==> src/rtl/relin_key_scheduler.sv <==
// Round-robin arbiter and tile address sequencer for the shared relinearisation key loader.
// Grant is one cycle after request, and the owner keeps the loader until its whole key has streamed out.
module relin_key_scheduler #(
  parameter int RELIN_KEY_TILE_WIDTH = 8,
  parameter int RELIN_KEY_LENGTH     = 512,
  parameter int NUM_REQ              = 2
) (
  input  logic                              clk,
  input  logic                              reset,
  input  logic [NUM_REQ-1:0]                req,
  input  logic [NUM_REQ-1:0]                req_c_sel,
  input  logic                              tile_ready,
  input  logic                              flush,
  output logic [NUM_REQ-1:0]                grant,
  output logic                              c1_or_c0,
  output logic                              valid_address,
  output logic [$clog2(RELIN_KEY_LENGTH):0] address,
  output logic                              last_tile,
  output logic [NUM_REQ-1:0]                burst_done,
  output logic                              busy
);

  localparam int AW = $clog2(RELIN_KEY_LENGTH) + 1;
  localparam int PW = $clog2(NUM_REQ);
  localparam logic [AW-1:0] LAST = AW'(RELIN_KEY_LENGTH - RELIN_KEY_TILE_WIDTH);
  localparam logic [AW-1:0] STEP = AW'(RELIN_KEY_TILE_WIDTH);

  typedef enum logic [1:0] {IDLE, BURST, DONE} state_t;

  state_t               state_q, state_d;
  logic [NUM_REQ-1:0]   grant_q, grant_d;
  logic [NUM_REQ-1:0]   done_q, done_d;
  logic [PW-1:0]        owner_q, owner_d;
  logic [PW-1:0]        rr_q, rr_d;
  logic                 c1_q, c1_d;
  logic                 vld_q, vld_d;
  logic [AW-1:0]        addr_q, addr_d;
  logic [PW-1:0]        cand;
  logic [PW-1:0]        win;
  logic                 found;

  always_ff @(posedge clk or negedge reset) begin
    if (!reset) begin
      state_q <= IDLE;
      grant_q <= '0;
      done_q  <= '0;
      owner_q <= '0;
      rr_q    <= '0;
      c1_q    <= 1'b0;
      vld_q   <= 1'b0;
      addr_q  <= '0;
    end else begin
      state_q <= state_d;
      grant_q <= grant_d;
      done_q  <= done_d;
      owner_q <= owner_d;
      rr_q    <= rr_d;
      c1_q    <= c1_d;
      vld_q   <= vld_d;
      addr_q  <= addr_d;
    end
  end

  always_comb begin
    state_d = state_q;
    grant_d = grant_q;
    done_d  = '0;
    owner_d = owner_q;
    rr_d    = rr_q;
    c1_d    = c1_q;
    vld_d   = vld_q;
    addr_d  = addr_q;
    cand    = '0;
    win     = rr_q;
    found   = 1'b0;

    // Search starts at the round-robin pointer so the previous owner ends up last.
    for (int i = 0; i < NUM_REQ; i++) begin
      cand = PW'((int'(rr_q) + i) % NUM_REQ);
      if (!found && req[cand]) begin
        found = 1'b1;
        win   = cand;
      end
    end

    if (flush) begin
      state_d = IDLE;
      grant_d = '0;
      c1_d    = 1'b0;
      vld_d   = 1'b0;
      addr_d  = '0;
    end else begin
      case (state_q)
        IDLE: begin
          if (found) begin
            state_d = BURST;
            grant_d = NUM_REQ'(1) << win;
            owner_d = win;
            c1_d    = req_c_sel[win];
            vld_d   = 1'b1;
            addr_d  = '0;
          end
        end
        BURST: begin
          if (tile_ready) begin
            if (addr_q == LAST) begin
              state_d = DONE;
              vld_d   = 1'b0;
              addr_d  = '0;
            end else begin
              addr_d = addr_q + STEP;
            end
          end
        end
        DONE: begin
          state_d = IDLE;
          done_d  = grant_q;
          grant_d = '0;
          c1_d    = 1'b0;
          rr_d    = (owner_q == PW'(NUM_REQ - 1)) ? '0 : owner_q + PW'(1);
        end
        default: begin
          state_d = IDLE;
          grant_d = '0;
          vld_d   = 1'b0;
          addr_d  = '0;
        end
      endcase
    end
  end

  assign grant         = grant_q;
  assign c1_or_c0      = c1_q;
  assign valid_address = vld_q;
  assign address       = addr_q;
  assign burst_done    = done_q;
  assign last_tile     = vld_q && (addr_q == LAST);
  assign busy          = (state_q != IDLE);

endmodule

==> config.mk <==
export PLATFORM = ihp-sg13g2
export DESIGN_NAME = relin_key_scheduler
export DESIGN_NICKNAME = d
export VERILOG_FILES = /design/src/rtl/relin_key_scheduler.sv
export SDC_FILE = /design/constraint.sdc
export NUM_CORES = 1
export LEC_CHECK = 0
export BUFFER_PORTS_ARGS = -buffer_cell sg13g2_buf_2
export CAP_MARGIN = 20
export CORE_MARGIN = 17
export CORE_UTILIZATION = 41
export CTS_CLUSTER_DIAMETER = 40
export DETAILED_ROUTE_END_ITERATION = 6
export GPL_ROUTABILITY_DRIVEN = 0
export PLACE_DENSITY = 0.76
export SETUP_SLACK_MARGIN = 0.3
export SLEW_MARGIN = 30
export SYNTH_ARGS = -nofsm -noshare
export SYNTH_HDL_FRONTEND = slang
export SYNTH_SLANG_ARGS = --single-unit
export TNS_END_PERCENT = 5
==> constraint.sdc <==
create_clock -name clk -period 1.1 [get_ports clk]
set_clock_uncertainty 0.1 [all_clocks]
set_input_delay 0 -clock clk [delete_from_list [all_inputs] [get_ports clk]]
set_output_delay 0 -clock clk [all_outputs]
set_load 0.005 [all_outputs]
==> flow_summary.toml, run 1 <==
[global_route]
track_usage = 0.0543
grt_max_degree = 9
grt_first_pass_wirelength_mm = 5.31
grt_pass1_vias = 852
overflow = 0
antenna_found_initial = 0

[layout]
drive_gt1_frac = 0.289
postLayoutCoreUtil = 0.591
diodes = 0
nFillCells = 179
area_delta_synth_final_pct = 30.4
final_nets = 156

[clock_tree]
clkLatencyLatePin_ns = 0.19
htree_levels = 2
cts_sinks = 17
cts_hold_buffers = 6
cts-root-buf = "buf_2"
numCtsBuffers = 5
clock_path_buffers = 2
cts_tree = "built"
cts.clk_slew.worst_paths_ns = 0.06

[power]
p_leak_uw = 0.103
finalPower_uw = 1230
p_int_uw = 1020
clkPwrFrac = 0.196
power_switching_uw = 215
swShare = 0.175
seqPwrFrac = 0.707
p_per_area_nw_per_um2 = 593
comb_power_share = 0.097
peakVddDrop_uv = 3550

[critical_path]
arrival_ns = 1.01
r2r-end = "address[6]"
slowest_stage = "dfrbpq_2"
critPathTopFamily = "compound AO/OA/AOI/OAI gates"
rrSetupSlack_ns = 0.03
critPathKind = "reg -> reg"
crit_buf_inv = 1
path_cells = "or2_1 > a22oi_1 > buf_1 > o21ai_1 > o21ai_1"
max_stage_delay_ns = 0.21
r2r_cells = 5
crit_cells = 5
worstPathMaxFanout = 5
critPathLaunchType = "register"
worstPathRequired_ns = 1.04
cpMostUsedCell = "o21ai_1"
endpoint_kind = "register"
r2r-start = "state_q[1]"

[synth]
synth_common_cells = "dfrbpq_1 (17), o21ai_1 (11), inv_1 (9)"
syn-mean-instance-area_um2 = 16.2
yosys.area.top_type = "dfrbpq_1"
ys_seq_elements = 17
synth_most_common_cell = "dfrbpq_1"
ys.flop_type = "dfrbpq_1"
ys_warn_count = 1
synth_top_cell_area_share = 0.523
seq_area_frac_synth = 0.523
synth_area_um2 = 1590
ys_types = 26
synthTopCellsByArea = "dfrbpq_1 (52%), o21ai_1 (6.3%), a21oi_1 (4.6%), nor2_1 (3.2%), and3_1 (3.2%)"
syn-instance-count = 98

[placement]
post-dp-hpwl_mm = 2.41
port_buffers = 22

[timing]
tightest_slew_ns = 0.266
slew_viol_final = 0
rsz0062_at_grt = "true"
fmax_ghz = 0.936
drv_fanout = 0
whs_ns = 0.0123
setup_violations = 0
layout_min_cycle_time_ns = 1.07
finalCritPeriodShare = 0.972
hold_viol = 0
slew_headroom = 0.894

[floorplanning]
die_height_um = 96.3
start_util = 0.453
coreArea_um2 = 3510
dieArea_um2 = 9270
nWellTaps = 0
pin_count = 26
rows = 15
die_w_um = 96.3

[drt]
drc = 0
vias = 867
routedWlPerCell_um = 22.5
ant_nets = 0
viasPerCell = 5.82
drtPass1Iterations = 4
drt_iter0_markers = 62
routed_wirelength_mm = 3.36

[worst_hold_path]
hold_path_depth = 4
min_from = "flush"
min_path_type = "in -> reg"
min_to = "c1_or_c0"

[run]
max_cap_violations = 0

[run_status]
status = "finished, final reports clean"
-- kinds of logic (layout without fill, tap and decap cells) --
group	after synthesis	count (layout)	synth area share
AND/OR/NAND/NOR	41	41	0.252
AO/OA/AOI/OAI	24	24	0.146
flip-flops	17	17	0.523
buffers and inverters	14	63	0.0627
other	1	3	0.00456
multiplexers	1	1	0.0114
-- power by group through the flow --
stage	clock network, µW	logic, µW	registers, µW
finish	241	120	870
global route	275	133	869
CTS	243	115	868
detailed placement	0	95.2	883
global placement	0	93.9	882
floorplan	0	54.6	880
-- how the worst max path moves through the flow --
| stage | endpoint | slack (ns) | startpoint |
|---|---|---|---|
| floorplan | address[8] | 0.17 | address[4] |
| CTS | address[8] | 0.05 | address[5] |
| global route | address[6] | -0.07 | state_q[1] |
| global placement | address[8] | 0.07 | address[4] |
| finish | address[6] | 0.03 | state_q[1] |
| detailed placement | address[3] | 0.03 | state_q[1] |
-- sequential cells by signal (all words and copies together), names as in the netlist --
| signal | cells |
|---|---|
| address | 7 |
| burst_done | 2 |
| grant | 2 |
| state_q | 2 |
| c1_or_c0 | 1 |
| owner_q | 1 |
| rr_q | 1 |
| valid_address | 1 |
-- cell type report --
type	count	area, µm²	share of cell area
sequential	17	842	0.406
inverter	9	49.0	0.0236
clock inverter	3	16.3	0.00787
multi-input combinational	66	668	0.322
tie	3	21.8	0.0105
timing repair buffer	46	434	0.209
clock buffer	5	45.4	0.0219
-- routing by layer --
layer | vias up | track usage | part of all wire | routed length (µm)
Metal1 | 441 | - | - | -
Metal2 | 385 | 0.149 | 0.54 | 1810
Metal3 | 41 | 0.0760 | 0.40 | 1330
Metal4 | 0 | 0.00266 | 0.065 | 217
Metal5 | - | 0 | 0 | 0
-- repair_timing --
item / CTS / global route
pin swaps: 3 / 8
setup buffers: 7 / 4
resized for setup: 3 / 5
endpoints found under the setup margin: 19 / 19
endpoints found under the hold margin: 6 / 1
gates cloned: 0 / 0
-- metrics by stage --
stage                     worst slack (ns)  instance area (µm²)  instances  setup TNS (ns)
final                               0.0311                 2080        149               0
after global placement              0.0674                 1810        124               0
after global routing               -0.0696                 2080        149          -0.172
after detailed placement            0.0329                 1810        124               0
after floorplan                      0.172                 1610        100               0
after CTS                           0.0493                 2040        145               0
-- worst register-to-register path, stage delays in order (launching register included) --
cell and delay (ns):
dfrbpq_2 0.21, or2_1 0.11, a22oi_1 0.17, buf_1 0.12, o21ai_1 0.07, o21ai_1 0.14
-- layout by cell type (no fill, tap or decap) --
cell,netlist,layout
a21oi_1,8,7
nand2b_1,3,3
o21ai_1,11,11
a21oi_2,0,1
inv_1,9,12
nand3b_1,2,2
nand4_1,1,1
nor3_1,2,1
a22oi_1,2,2
or2_1,2,2
dlygate4sd3_1,0,6
buf_1,3,15
or2_2,1,1
dfrbpq_1,17,12
nand3_1,5,5
nand2_1,3,3
nor3_2,1,2
dfrbpq_2,0,5
nor2_1,7,6
buf_2,0,30
tielo,1,3
and2_1,5,5
and3_2,0,1
nor2b_1,1,1
mux2_1,1,1
or3_1,2,2
or3_2,1,1
a21o_1,3,3
nor2_2,1,2
and3_1,4,3
(Power assumes the default switching activity.)
==> inputs of run 2 (changes only) <==
Settings changed: CTS_BUF_LIST from default to sg13g2_buf_16, SLEW_MARGIN 30 to default.
==> flow_summary.toml, run 2 (synthesis gave the netlist of run 1 again) <==
[run_status]
status = "finished, final reports clean"

[layout]
layout_commonest_cell = "buf_2"
final_cell_mix = "buf_2 (23), buf_1 (14), inv_1 (12), dfrbpq_1 (12), o21ai_1 (11)"
regArea_um2 = 842
drive_gt1_frac = 0.276
multi_input_area_um2 = 662
final_cells = 145
diodes = 0
area_delta_synth_final_pct = 38.8
postLayoutCoreUtil = 0.629
final_nets = 152
largest_register_ffs = 7
nFillCells = 171

[clock_tree]
cts_sinks = 17
cts_tree = "built"
clkLatencyLatePin_ns = 0.13
htree_levels = 2
clock_path_buffers = 2
cts-root-buf = "buf_16"
cts.clk_slew.worst_paths_ns = 0.02
numCtsBuffers = 5

[power]
peakVddDrop_uv = 3030
seqPwrFrac = 0.467
p_leak_uw = 0.0986
clkPwrFrac = 0.472
power_switching_uw = 289
p_int_uw = 1590
comb_power_share = 0.060
p_per_area_nw_per_um2 = 850
swShare = 0.154

[drt]
ant_nets = 0
wl_metal3_mm = 1.36
routed_wirelength_mm = 3.31
drt-metal2-wl_mm = 1.83
routedWlPerCell_um = 22.8
route.metal4.wl_um = 118
drtPass1Iterations = 4
drc = 0
drt_iter0_markers = 75
viasPerCell = 5.83
dr.max_layer_used = "Metal4"
vias = 846

[critical_path]
critPathLaunchType = "register"
slowest_stage = "dfrbpq_2"
worstPathMaxFanout = 5
critPathTopFamily = "compound AO/OA/AOI/OAI gates"
max_stage_delay_ns = 0.19
endpoint_kind = "register"
crit_buf_inv = 1
critPathKind = "reg -> reg"
path_cells = "or2_1 > a22oi_1 > buf_1 > o21ai_1 > a21oi_1"
worstPathRequired_ns = 1.00
arrival_ns = 0.92

[global_route]
antenna_found_initial = 0
overflow = 0
track_usage = 0.0540
grt_first_pass_wirelength_mm = 5.28
grt_max_degree = 9
grt_pass1_vias = 843

[run]
max_cap_violations = 0

[timing]
rsz0062_at_grt = "true"
fmax_ghz = 0.981
slew_viol_final = 0
setup_tns_ns = 0
hold_viol = 0
postLayoutSetupSlackWorst_ns = 0.0810
tightest_slew_ns = 0.264
drv_fanout = 0
slew_headroom = 0.895
setup_violations = 0
finalCritPeriodShare = 0.926
layout_min_cycle_time_ns = 1.02

[floorplanning]
dieArea_um2 = 9270
nWellTaps = 0
coreArea_um2 = 3510
rows = 15
pin_count = 26
die_w_um = 96.3
die_height_um = 96.3
start_util = 0.453

[placement]
port_buffers = 22
dp_slack_ns = 0.0329
post-dp-hpwl_mm = 2.41
dp.cells = 124

[worst_hold_path]
min_path_type = "in -> reg"
## run 2: worst paths after layout
| path | startpoint | endpoint | slack, ns | cells after the start |
|---|---|---|---|---|
| max in group asynchronous | reset | rr_q | 0.57 | 2 |
| max reg2reg | state_q[1] | address[5] | 0.08 | 5 |
| min | req[0] | grant[1] | 0.06 | 4 |
| min in group asynchronous | reset | state_q[0] | 0.19 | 2 |
| min reg2reg | owner_q | rr_q | 0.16 | 1 |
| max | state_q[1] | address[5] | 0.08 | 5 |
## run 2: cell type report
| type | count | area share |
|---|---|---|
| Tie cell | 3 | 0.00986 |
| Clock buffer | 5 | 0.103 |
| Sequential cell | 17 | 0.381 |
| Clock inverter | 3 | 0.00740 |
| Timing Repair Buffer | 42 | 0.177 |
| Inverter | 9 | 0.0222 |
| Multi-Input combinational cell | 66 | 0.300 |
## run 2: per-stage QoR
stage / hold WS [ns] / total power [µW] / cell area (µm²)
final: 0.0592 / 1880 / 2210
after global routing: 0.0827 / 1930 / 2210
after CTS: 0.0508 / 1880 / 2200
after detailed placement: 0.0743 / 979 / 1810
after global placement: 0.0733 / 976 / 1810
after floorplan: -0.00299 / 935 / 1610
## run 2: repair_timing
action,4_1_cts,5_1_grt
hold endpoints to repair,3,0
cloned,0,0
setup buffers,8,1
pin swaps,4,1
hold buffers,4,0
setup endpoints to repair,18,18
gates resized for setup,4,0
## run 2: worst min-delay path, cell delays in order
cell and delay (ns):
buf_2 0.07, nand2b_1 0.06, nand3_1 0.07, o21ai_1 0.05
## run 2: power by group through the flow
| stage | clock network (µW) | logic, µW | registers [µW] |
|---|---|---|---|
| global route | 926 | 129 | 879 |
| CTS | 892 | 111 | 877 |
| detailed placement | 0 | 95.2 | 883 |
| finish | 886 | 113 | 878 |
| floorplan | 0 | 54.6 | 880 |
| global placement | 0 | 93.9 | 882 |
## run 2: layer usage
metal   up-vias  track usage
Metal1      434            -
Metal2      386        0.149
Metal3       26       0.0768
Metal4        0            0
Metal5        -            0
==> inputs of run 3 (changes only) <==
Settings changed: ABC_AREA from default to 1, CORE_UTILIZATION 41 to 31, PLACE_DENSITY 0.76 to 0.63.
==> flow_summary.toml, run 3 <==
[run_status]
status = "finished, final reports clean"

[synth]
synth_area_um2 = 1610
ys_seq_elements = 17
synthTopCellsByArea = "dfrbpq_1 (52%), nand2_2 (6.8%), a21oi_1 (6.2%), nor2_1 (5.4%), nand2_1 (5.0%)"
ys.flop_type = "dfrbpq_1"
synth_most_common_cell = "dfrbpq_1"
yosys.area.top_type = "dfrbpq_1"
ys_warn_count = 1
seq_area_frac_synth = 0.519
syn-mean-instance-area_um2 = 15.1
synth_common_cells = "dfrbpq_1 (17), inv_1 (13), nor2_1 (12)"
ys_types = 19
syn-instance-count = 106
synth_top_cell_area_share = 0.519

[layout]
final_cell_mix = "buf_2 (23), inv_1 (16), dfrbpq_1 (13)"
area_delta_synth_final_pct = 34.9
postLayoutCoreUtil = 0.445
diodes = 0
final_nets = 152
drive_gt1_frac = 0.400
layout_commonest_cell = "buf_2"
largest_register_ffs = 7

[drt]
drt_iter0_markers = 52
routedWlPerCell_um = 21.5
vias = 767
ant_nets = 0
route.metal4.wl_um = 18
routed_wirelength_mm = 3.12
drc = 0
viasPerCell = 5.29
wl_metal3_mm = 1.53
drtPass1Iterations = 3
drt-metal2-wl_mm = 1.57

[critical_path]
critPathTopFamily = "simple AND/OR/NAND/NOR gates"
worstPathRequired_ns = 1.02
critPathKind = "reg -> reg"
slowest_stage = "dfrbpq_2"
crit_cells = 7
max_stage_delay_ns = 0.21
r2r-end = "address[7]"
rrSetupSlack_ns = 0.14
worstPathMaxFanout = 5
critPathLaunchType = "register"
endpoint_kind = "register"
arrival_ns = 0.88
r2r-start = "state_q[0]"
path_cells = "inv_4 > nor3_2 > nand2b_2 > nand2_2 > nor2_2 > a21oi_1 > nor2_1"
r2r_cells = 7
crit_buf_inv = 1

[timing]
rsz0062_at_grt = "true"
finalCritPeriodShare = 0.874
fmax_ghz = 1.04
whs_ns = 0.0397
layout_min_cycle_time_ns = 0.962
tightest_slew_ns = 0.243
hold_viol = 0
setup_violations = 0
slew_viol_final = 0
drv_fanout = 0
slew_headroom = 0.903
setup_tns_ns = 0
postLayoutSetupSlackWorst_ns = 0.138

[placement]
post-dp-hpwl_mm = 2.29
port_buffers = 22
dp_slack_ns = 0.0628

[clock_tree]
cts_tree = "built"
clock_path_buffers = 2
htree_levels = 2
cts-root-buf = "buf_16"
cts.clk_slew.worst_paths_ns = 0.02
cts_sinks = 17
numCtsBuffers = 5
clkLatencyLatePin_ns = 0.13

[global_route]
grt_max_degree = 9
busiest_layer = "Metal2"
grt_first_pass_wirelength_mm = 4.98
use_metal3 = 0.0722
track_usage = 0.0423
antenna_found_initial = 0
grt_pass1_vias = 858
gr-usage-metal4 = 0
overflow = 0
grtUsagemetal2 = 0.100

[worst_hold_path]
hold_path_depth = 5
min_from = "req[0]"
min_to = "grant[0]"
min_path_type = "in -> reg"

[floorplanning]
die_w_um = 106
coreArea_um2 = 4870
dieArea_um2 = 11200
die_height_um = 106
pin_count = 26
rows = 18
start_util = 0.330
nWellTaps = 0

[power]
p_per_area_nw_per_um2 = 1030
peakVddDrop_uv = 5500
finalPower_uw = 2240
p_leak_uw = 0.182

[run]
max_cap_violations = 0
-- run 3: repair_timing --
item	in CTS	in global routing
setup buffers	3	1
endpoints found under the hold margin	3	0
pin swaps	6	4
resized for setup	5	1
hold buffers	3	0
setup endpoints to repair	15	18
-- run 3: final cells by class --
class                      instances  area (µm²)
clock buffer                       5         227
timing repair buffer              32         301
clock inverter                     3        16.3
sequential                        17         840
inverter                          16        99.8
fill                             303        2700
tie                                3        21.8
multi-input combinational         69         660
-- run 3: metal layers --
metal,share of wire,vias up
Metal2,0.50,340
Metal5,0,-
Metal1,-,423
Metal4,0.0058,0
Metal3,0.49,4
-- run 3: stage by stage --
step | std cells | instance area, µm²
3_5_place_dp | 130 | 1830
3_3_place_gp | 130 | 1830
5_1_grt | 145 | 2170
2_1_floorplan | 108 | 1630
6_report | 145 | 2170
4_1_cts | 144 | 2160
-- run 3: kinds of logic after synthesis --
| kind of cell | Yosys count | share of synthesized area |
|---|---|---|
| DFF | 17 | 0.519 |
| and+or+nand+nor | 51 | 0.299 |
| buffers and inverters | 19 | 0.0757 |
| other | 1 | 0.00452 |
| AOI/OAI and AO/OA | 18 | 0.102 |
-- run 3: worst max path at each step --
| stage | startpoint | end | slack [ns] |
|---|---|---|---|
| after floorplan | address[3] | state_q[0] | 0.18 |
| after global placement | address[3] | state_q[1] | 0.05 |
| after detailed placement | address[3] | state_q[1] | 0.06 |
| after CTS | state_q[0] | address[8] | 0.14 |
| after global routing | state_q[0] | address[8] | 0.05 |
| final | state_q[0] | address[7] | 0.14 |
-- run 3: where the power goes --
| part | switching [µW] | internal (µW) |
|---|---|---|
| combinational | 191 | 134 |
| sequential | 41.8 | 982 |
| clock | 219 | 668 |
| total | 451 | 1780 |
-- run 3: tightest hold or removal path: stages --
cell,delay [ns]
buf_2,0.06
inv_1,0.03
a21oi_1,0.05
nand2_1,0.05
o21ai_1,0.04
